**src/rtl/hazard_control_unit_pkg.sv**
```systemverilog
// Shared encodings and FSM states for the pipeline hazard controller.
// Latency: n/a (types, constants and a pure function only).
// Backpressure: n/a.
package hazard_control_unit_pkg;

  // RV32I major opcodes the hazard logic needs to recognise.
  localparam logic [6:0] OPC_LOAD  = 7'b0000011;
  localparam logic [6:0] OPC_STORE = 7'b0100011;

  typedef enum logic [1:0] {
    ST_RUN        = 2'd0,
    ST_DMEM_WAIT  = 2'd1,
    ST_FETCH_KILL = 2'd2
  } hcu_state_e;

  // A load in EX whose rd feeds the ID instruction cannot be forwarded in time.
  // Store data (rs2) is picked up later by the MEM-stage forward, so it is
  // exempt; the store base address (rs1) is needed in EX and is not.
  function automatic logic is_load_use(
    input logic [6:0] exe_opcode,
    input logic [4:0] exe_addr,
    input logic [6:0] id_opcode,
    input logic [4:0] id_addr1,
    input logic [4:0] id_addr2,
    input logic       id_rs1_used,
    input logic       id_rs2_used
  );
    logic rs1_hit;
    logic rs2_hit;
    rs1_hit = id_rs1_used && (id_addr1 == exe_addr);
    rs2_hit = id_rs2_used && (id_addr2 == exe_addr) && (id_opcode != OPC_STORE);
    return (exe_opcode == OPC_LOAD) && (exe_addr != 5'd0) && (rs1_hit || rs2_hit);
  endfunction

endpackage

```
**src/rtl/hazard_control_unit_if.sv**
```systemverilog
// Bundle between the pipeline and the hazard controller: hazard sources in, control out.
// Latency: wires only.
// Backpressure: n/a; stall/flush outputs are themselves the pipeline backpressure.
// slave  : hazard controller side (sources in, controls and counters out)
// master : pipeline side (drives sources, consumes controls)
interface hazard_control_unit_if #(
  parameter int CNT_WIDTH = 16
);
  // hazard sources
  logic [4:0]           id_addr1;
  logic [4:0]           id_addr2;
  logic                 id_rs1_used;
  logic                 id_rs2_used;
  logic [6:0]           id_opcode;
  logic [4:0]           exe_addr;
  logic [6:0]           exe_opcode;
  logic                 branch_taken;
  logic                 imem_busy;
  logic                 dmem_busy;
  // pipeline register controls
  logic                 pc_stall;
  logic                 ifid_stall;
  logic                 ifid_flush;
  logic                 idex_stall;
  logic                 idex_bubble;
  logic                 exmem_stall;
  logic                 memwb_bubble;
  // status
  logic                 mem_timeout_err;
  logic [CNT_WIDTH-1:0] load_stall_cnt;
  logic [CNT_WIDTH-1:0] branch_flush_cnt;
  logic [CNT_WIDTH-1:0] mem_stall_cnt;

  modport slave (
    input  id_addr1, id_addr2, id_rs1_used, id_rs2_used, id_opcode,
           exe_addr, exe_opcode, branch_taken, imem_busy, dmem_busy,
    output pc_stall, ifid_stall, ifid_flush, idex_stall, idex_bubble,
           exmem_stall, memwb_bubble, mem_timeout_err,
           load_stall_cnt, branch_flush_cnt, mem_stall_cnt
  );

  modport master (
    output id_addr1, id_addr2, id_rs1_used, id_rs2_used, id_opcode,
           exe_addr, exe_opcode, branch_taken, imem_busy, dmem_busy,
    input  pc_stall, ifid_stall, ifid_flush, idex_stall, idex_bubble,
           exmem_stall, memwb_bubble, mem_timeout_err,
           load_stall_cnt, branch_flush_cnt, mem_stall_cnt
  );
endinterface

```
**src/rtl/hazard_control_unit_sat_counter.sv**
```systemverilog
// Saturating event counter: +1 per cycle with inc high, sticks at all-ones.
// Latency: count visible the cycle after the increment.
// Backpressure: none; increments past saturation are dropped.
// Ports: clk, rst (async, active-high), inc, cnt[CNT_WIDTH-1:0]
module hazard_sat_counter #(
  parameter int CNT_WIDTH = 16
) (
  input  logic                 clk,
  input  logic                 rst,
  input  logic                 inc,
  output logic [CNT_WIDTH-1:0] cnt
);

  always_ff @(posedge clk or posedge rst) begin
    if (rst) begin
      cnt <= '0;
    end else if (inc && (cnt != '1)) begin
      cnt <= cnt + {{(CNT_WIDTH-1){1'b0}}, 1'b1};
    end
  end

endmodule

```
**src/rtl/hazard_control_unit.sv**
```systemverilog
// Stall/flush controller for the 5-stage RV32 pipeline (load-use, branch kill, IMEM/DMEM wait).
// Latency: controls are Mealy, same cycle as the hazard inputs; counters/error flag one cycle later.
// Backpressure: DMEM busy freezes PC..EX/MEM and bubbles MEM/WB; IMEM busy holds PC and flushes IF/ID.
// Ports: clk, rst (async, active-high), hz (hazard_control_unit_if.slave: sources in,
//        stall/flush/bubble controls, timeout flag and three saturating counters out)
module hazard_control_unit
  import hazard_control_unit_pkg::*;
#(
  parameter int CNT_WIDTH   = 16,
  parameter int MEM_TIMEOUT = 64
) (
  input logic                  clk,
  input logic                  rst,
  hazard_control_unit_if.slave hz
);

  localparam int TW = (MEM_TIMEOUT > 2) ? $clog2(MEM_TIMEOUT) : 1;
  localparam logic [TW-1:0] TIMER_LAST = TW'(MEM_TIMEOUT - 1);
  // Timer value during the last busy cycle before the timeout: the first busy
  // cycle is spent in RUN, so DMEM_WAIT starts counting from the second one.
  localparam logic [TW-1:0] TIMER_ERR  = TW'(MEM_TIMEOUT - 2);

  hcu_state_e    state_q, state_d;
  logic [TW-1:0] timer_q, timer_d;
  logic          err_q, err_d;
  logic          load_use;
  logic          load_inc, branch_inc;

  logic pc_stall, ifid_stall, ifid_flush, idex_stall;
  logic idex_bubble, exmem_stall, memwb_bubble;

  assign load_use = is_load_use(hz.exe_opcode, hz.exe_addr, hz.id_opcode,
                                hz.id_addr1, hz.id_addr2,
                                hz.id_rs1_used, hz.id_rs2_used);

  always_ff @(posedge clk or posedge rst) begin
    if (rst) begin
      state_q <= ST_RUN;
      timer_q <= '0;
      err_q   <= 1'b0;
    end else begin
      state_q <= state_d;
      timer_q <= timer_d;
      err_q   <= err_d;
    end
  end

  always_comb begin
    state_d      = state_q;
    timer_d      = '0;
    err_d        = err_q;
    load_inc     = 1'b0;
    branch_inc   = 1'b0;
    pc_stall     = 1'b0;
    ifid_stall   = 1'b0;
    ifid_flush   = 1'b0;
    idex_stall   = 1'b0;
    idex_bubble  = 1'b0;
    exmem_stall  = 1'b0;
    memwb_bubble = 1'b0;

    if (rst) begin
      // Drain everything while in reset so no stale instruction retires.
      ifid_flush   = 1'b1;
      idex_bubble  = 1'b1;
      memwb_bubble = 1'b1;
    end else begin
      case (state_q)
        // DMEM_WAIT releases into exactly the RUN decision, so both share one arm.
        ST_RUN, ST_DMEM_WAIT: begin
          if (hz.dmem_busy) begin
            // Freeze: EX is held, so branch/load-use get re-evaluated after release.
            pc_stall     = 1'b1;
            ifid_stall   = 1'b1;
            idex_stall   = 1'b1;
            exmem_stall  = 1'b1;
            memwb_bubble = 1'b1;
            state_d      = ST_DMEM_WAIT;
            if (state_q == ST_DMEM_WAIT) begin
              timer_d = (timer_q == TIMER_LAST) ? timer_q : timer_q + 1'b1;
              if (timer_q == TIMER_ERR) begin
                err_d = 1'b1;
              end
            end
          end else begin
            state_d = ST_RUN;
            if (hz.branch_taken) begin
              // ID holds a wrong-path instruction; killing it also voids any load-use.
              ifid_flush  = 1'b1;
              idex_bubble = 1'b1;
              branch_inc  = 1'b1;
              if (hz.imem_busy) begin
                state_d = ST_FETCH_KILL;
              end
            end else if (load_use) begin
              pc_stall    = 1'b1;
              ifid_stall  = 1'b1;
              idex_bubble = 1'b1;
              load_inc    = 1'b1;
            end else if (hz.imem_busy) begin
              pc_stall   = 1'b1;
              ifid_flush = 1'b1;
            end
          end
        end

        ST_FETCH_KILL: begin
          // Fetch in flight belongs to the wrong path: discard it, including
          // the word that lands on the cycle imem_busy drops.
          pc_stall   = 1'b1;
          ifid_flush = 1'b1;
          if (hz.dmem_busy) begin
            ifid_stall   = 1'b1;
            idex_stall   = 1'b1;
            exmem_stall  = 1'b1;
            memwb_bubble = 1'b1;
          end
          if (!hz.imem_busy) begin
            state_d = hz.dmem_busy ? ST_DMEM_WAIT : ST_RUN;
          end
        end

        default: state_d = ST_RUN;
      endcase
    end
  end

  assign hz.pc_stall        = pc_stall;
  assign hz.ifid_stall      = ifid_stall;
  assign hz.ifid_flush      = ifid_flush;
  assign hz.idex_stall      = idex_stall;
  assign hz.idex_bubble     = idex_bubble;
  assign hz.exmem_stall     = exmem_stall;
  assign hz.memwb_bubble    = memwb_bubble;
  assign hz.mem_timeout_err = err_q;

  hazard_sat_counter #(.CNT_WIDTH(CNT_WIDTH)) u_load_cnt (
    .clk (clk),
    .rst (rst),
    .inc (load_inc),
    .cnt (hz.load_stall_cnt)
  );

  hazard_sat_counter #(.CNT_WIDTH(CNT_WIDTH)) u_branch_cnt (
    .clk (clk),
    .rst (rst),
    .inc (branch_inc),
    .cnt (hz.branch_flush_cnt)
  );

  hazard_sat_counter #(.CNT_WIDTH(CNT_WIDTH)) u_mem_cnt (
    .clk (clk),
    .rst (rst),
    .inc (hz.dmem_busy),
    .cnt (hz.mem_stall_cnt)
  );

endmodule

```
**src/flat_wrapper.sv**
```systemverilog
// flat-port wrapper written by rule: the top's interface ports become plain ports
module hazard_control_unit_flat import hazard_control_unit_pkg::*;
#(
  parameter int CNT_WIDTH   = 16,
  parameter int MEM_TIMEOUT = 64
)
  (clk, rst, hz_id_addr1, hz_id_addr2, hz_id_rs1_used, hz_id_rs2_used, hz_id_opcode, hz_exe_addr, hz_exe_opcode, hz_branch_taken, hz_imem_busy, hz_dmem_busy, hz_pc_stall, hz_ifid_stall, hz_ifid_flush, hz_idex_stall, hz_idex_bubble, hz_exmem_stall, hz_memwb_bubble, hz_mem_timeout_err, hz_load_stall_cnt, hz_branch_flush_cnt, hz_mem_stall_cnt);
  hazard_control_unit_if #(.CNT_WIDTH(CNT_WIDTH)) hz_i ();
  input logic clk;
  input logic rst;
  input wire logic [$bits(hz_i.id_addr1)-1:0] hz_id_addr1;
  input wire logic [$bits(hz_i.id_addr2)-1:0] hz_id_addr2;
  input wire logic [$bits(hz_i.id_rs1_used)-1:0] hz_id_rs1_used;
  input wire logic [$bits(hz_i.id_rs2_used)-1:0] hz_id_rs2_used;
  input wire logic [$bits(hz_i.id_opcode)-1:0] hz_id_opcode;
  input wire logic [$bits(hz_i.exe_addr)-1:0] hz_exe_addr;
  input wire logic [$bits(hz_i.exe_opcode)-1:0] hz_exe_opcode;
  input wire logic [$bits(hz_i.branch_taken)-1:0] hz_branch_taken;
  input wire logic [$bits(hz_i.imem_busy)-1:0] hz_imem_busy;
  input wire logic [$bits(hz_i.dmem_busy)-1:0] hz_dmem_busy;
  output wire logic [$bits(hz_i.pc_stall)-1:0] hz_pc_stall;
  output wire logic [$bits(hz_i.ifid_stall)-1:0] hz_ifid_stall;
  output wire logic [$bits(hz_i.ifid_flush)-1:0] hz_ifid_flush;
  output wire logic [$bits(hz_i.idex_stall)-1:0] hz_idex_stall;
  output wire logic [$bits(hz_i.idex_bubble)-1:0] hz_idex_bubble;
  output wire logic [$bits(hz_i.exmem_stall)-1:0] hz_exmem_stall;
  output wire logic [$bits(hz_i.memwb_bubble)-1:0] hz_memwb_bubble;
  output wire logic [$bits(hz_i.mem_timeout_err)-1:0] hz_mem_timeout_err;
  output wire logic [$bits(hz_i.load_stall_cnt)-1:0] hz_load_stall_cnt;
  output wire logic [$bits(hz_i.branch_flush_cnt)-1:0] hz_branch_flush_cnt;
  output wire logic [$bits(hz_i.mem_stall_cnt)-1:0] hz_mem_stall_cnt;
  assign hz_i.id_addr1 = hz_id_addr1;
  assign hz_i.id_addr2 = hz_id_addr2;
  assign hz_i.id_rs1_used = hz_id_rs1_used;
  assign hz_i.id_rs2_used = hz_id_rs2_used;
  assign hz_i.id_opcode = hz_id_opcode;
  assign hz_i.exe_addr = hz_exe_addr;
  assign hz_i.exe_opcode = hz_exe_opcode;
  assign hz_i.branch_taken = hz_branch_taken;
  assign hz_i.imem_busy = hz_imem_busy;
  assign hz_i.dmem_busy = hz_dmem_busy;
  assign hz_pc_stall = hz_i.pc_stall;
  assign hz_ifid_stall = hz_i.ifid_stall;
  assign hz_ifid_flush = hz_i.ifid_flush;
  assign hz_idex_stall = hz_i.idex_stall;
  assign hz_idex_bubble = hz_i.idex_bubble;
  assign hz_exmem_stall = hz_i.exmem_stall;
  assign hz_memwb_bubble = hz_i.memwb_bubble;
  assign hz_mem_timeout_err = hz_i.mem_timeout_err;
  assign hz_load_stall_cnt = hz_i.load_stall_cnt;
  assign hz_branch_flush_cnt = hz_i.branch_flush_cnt;
  assign hz_mem_stall_cnt = hz_i.mem_stall_cnt;
  hazard_control_unit #(.CNT_WIDTH(CNT_WIDTH), .MEM_TIMEOUT(MEM_TIMEOUT)) u_core (.clk(clk), .rst(rst), .hz(hz_i));
endmodule
```
**config.mk**
```make
export PLATFORM = ihp-sg13g2
export DESIGN_NAME = hazard_control_unit_flat
export DESIGN_NICKNAME = d
export VERILOG_FILES = /design/src/rtl/hazard_control_unit_pkg.sv /design/src/rtl/hazard_control_unit_if.sv /design/src/rtl/hazard_control_unit_sat_counter.sv /design/src/rtl/hazard_control_unit.sv /design/src/flat_wrapper.sv
export SDC_FILE = /design/constraint.sdc
export NUM_CORES = 1
export LEC_CHECK = 0
export ABC_AREA = 1
export BUFFER_PORTS_ARGS = -buffer_cell sg13g2_buf_2
export CAP_MARGIN = 20
export CORE_MARGIN = 30
export CORE_UTILIZATION = 54
export DETAILED_ROUTE_END_ITERATION = 12
export HOLD_SLACK_MARGIN = 0.12
export PLACE_DENSITY = 0.82
export SLEW_MARGIN = 20
export SYNTH_ARGS = -nofsm -noshare
export SYNTH_HDL_FRONTEND = slang
export SYNTH_SLANG_ARGS = --single-unit
```
**constraint.sdc**
```tcl
create_clock -name clk -period 2.5 [get_ports clk]
set_input_delay 0.125 -clock clk [delete_from_list [all_inputs] [get_ports clk]]
set_output_delay 0.125 -clock clk [all_outputs]
set_load 0.05 [all_outputs]
```
==> metrics.md <==
| Metric | Value |
|---|---|
| Worst Path Required | 2.71 ns |
| Hold Fails Final Rpt | 0 |
| HP Class | primary input to flop |
| Yosys reg bits | 57 |
| Clk pwr share | 30.6% |
| Num rows | 27 |
| Lkg Pwr | 248.1 nW |
| Post-CTS Hold Buffers | 5 |
| Fin. max-slew vios | 0 |
| Clock Pin Slew Worst Setup and Hold Paths | 0.03 ns |
| ANT cells | 0 |
| Most used DFF post-synth | dfrbpq_1 |
| Vias | 2,959 |
| Die area | 27,140 µm² |
| Count leader, synth | nand2_1 |
| Root Buffer | buf_4 |
| IO Count | 92 |
| First-pass GRT wire length | 18,920 µm |
| F_max | 491.7 MHz |
| Slowest CP cell | nand3_1 |
| CP most frequent cell | nor3_2 |
| Switching pwr | 0.5304 mW |
| Sw Ratio | 21.55% |
| Dpl ws | 0.4981 ns |
| Vias in the first global route | 2,967 |
| Largest area contributor in the netlist | dfrbpq_1 |
| CTS tree | built |
| P per Cell Area | 336.5 nW/µm² |
| Outcome | complete, but fails checks |
| Total wire length | 12,410 µm |
| Distinct cell type count after synthesis | 23 |
| Slowest stage delay, CP | 0.27 ns |
| Placed wire-length estimate | 10,050 µm |
| Post-Layout Cell Count | 538 |
| CP Launch Type | flop |
| Worst-margin pin slew | 0.2586 ns |
| Max-fanout violation count | 1 |
| CTS resizes | 0 |
| Max Buffers Root-to-Sink | 2 |
| Worst Path Arrival | 2.24 ns |
| Reg power frac | 55.2% |
| CP Cell Sequence | nand2_2, nor3_2, nand4_1, nor3_2, nand4_1, nor3_2, nand3_1, buf_1, nand3_1, nand2_1 |
| YS warnings | 1 |
| Gr ovfl total | 0 |
| Setup TNS | 0 ns |
| Die Y-Extent | 164.7 µm |
| Internal power | 1.931 mW |
| Final net count | 569 |
| Register area share after synthesis | 47.14% |
| Commonest cells post-synth | 84 x nand2_1, 60 x nand3_1, 57 x dfrbpq_1, 40 x inv_1, 31 x nor2_1 |
| Tot GR Track Use | 6.284% |
| CORE AREA | 10,630 µm² |
| Starting Density | 55.73% |
| Final setup violation count | 0 |
| Placed instance count | 509 |
| Tapcell count | 0 |
| Drt initial violations | 190 |
| CTS Buf Count | 17 |
| Cells after Synth | 405 |
| Failing checks | max-fanout violations |
| Largest net degree at the start of global routing | 17 |
| MaxCap Viol Count | 0 |
| Top post-synthesis cells by area | dfrbpq_1 47%, nand2_1 10%, nand3_1 9.2% |
| Routed wire length per instance | 23.06 µm |
| Clock Skew | 0.003588 ns |
| Pre-antenna DRT Iters | 6 |
| R2R setup slack | 0.47 ns |
| Share of cells above drive strength 1 | 23.23% |
| Syn Nets | 441 |
| Tcrit/Tclk final | 81.35% |
| Critical Path Sink Type | flop |
| Postcts setup bufs | 0 |
| I/O Buffers | 91 |
| Worst slew margin | 89.69% |
| Die width | 164.7 µm |
| Avg Cell Area, Syn | 14.63 µm² |
| Logic pwr share | 14.1% |
| Vias per cell | 5.500 |
| Crit-path max FO | 8 |
| Clock latency on the worst-skew pair | 0.33 ns |
| Post-route ant nets | 0 |
| Yosys top cell area share | 47.14% |
| Min Hold Slack | 0.1353 ns |
| Kind of critical path | flop to flop |
| Antenna violations before repair | 0 |
| H-Tree Depth | 4 |
| Area Growth Syn to Fin | 23.46% |
| Clk sink count | 57 |
| Total power | 2.461 mW |
| Maximum vdd drop | 10.27 mV |
| Mapped Area | 5924 µm² |
| Tmin final | 2.034 ns |
| PnR worst setup slack | 0.4663 ns |
| RSZ-0062 raised after global routing | false |
| GP Congestion | 0.5455 |
| DRC Markers | 0 |
## kinds of logic after synthesis
family / share of synthesized area, %
compound gates: 4.135
buf+inv: 5.605
xor+xnor: 9.556
simple gates: 33.57
flops: 47.14
## power groups by stage
stage	registers [mW]	clock network (mW)	logic (mW)
detailed placement	1.37	0	0.344
CTS	1.36	0.770	0.353
floorplan	1.46	0	0.145
finish	1.36	0.754	0.348
global placement	1.37	0	0.338
global route	1.37	0.803	0.375
## worst paths after layout
kind                                       startpoint                          end  depth (start not counted)
max                        u_core.u_branch_cnt.cnt[0]   u_core.u_branch_cnt.cnt[5]                         10
min                                   hz_branch_taken  u_core.u_branch_cnt.cnt[15]                          5
max reg2reg                u_core.u_branch_cnt.cnt[0]   u_core.u_branch_cnt.cnt[5]                         10
min reg2reg                  u_core.u_load_cnt.cnt[3]     u_core.u_load_cnt.cnt[3]                          1
max in group asynchronous                         rst     u_core.u_load_cnt.cnt[2]                          7
min in group asynchronous                         rst            u_core.state_q[0]                          3
## stage by stage
step	utilization (%)	area, µm²
global route	68.80	7314
floorplan	-	5924
global placement	63.99	6802
finish	68.80	7314
CTS	68.80	7314
detailed placement	63.99	6802
## flip-flops by register name, indices dropped and copies added, names as in the netlist
signal and cells:
u_core.u_branch_cnt.cnt 16, u_core.u_load_cnt.cnt 16, u_core.u_mem_cnt.cnt 16, u_core.timer_q 6
u_core.state_q 2, u_core.hz.mem_timeout_err 1
## critical path: cells and delay by family (launching register included)
family | cells | cell delay (ns)
flip-flops | 1 | 0.23
AND/OR/NAND/NOR | 9 | 1.49
buffers and inverters | 1 | 0.20
## final cells by class
cell class                 instances  area (µm²)
clock buffer                      17       391.9
clock inverter                     7       38.10
fill                             539        3317
inverter                          40       217.7
multi-input combinational        298        2800
sequential                        57        2792
timing repair buffer             119        1074
## cell usage in the layout, fill, tap and decap left out
cell type	netlist	layout
dfrbpq_1	57	57
buf_1	4	23
or2_1	1	1
nand2_2	6	6
xor2_1	13	13
nand3_1	60	60
nor3_1	6	6
nor3_2	6	6
buf_8	1	16
nor2b_2	5	5
a21oi_1	17	17
buf_2	2	91
nand4_1	7	7
nor2b_1	16	16
inv_1	40	47
dlygate4sd3_1	0	5
o21ai_1	10	10
nand2b_1	7	7
nand2_1	84	84
nor4_1	2	2
nor2_1	31	31
buf_4	3	1
nand3b_1	1	1
xnor2_1	26	26
## layer usage
metal | GRT usage, % | wire length (µm) | up-vias
Metal1 | - | - | 1620
Metal5 | 0 | 0 | -
Metal4 | 0 | 251 | 0
Metal2 | 16.17 | 6858 | 1275
Metal3 | 9.685 | 5296 | 64
Note: power is estimated with default switching activity, not from simulation.
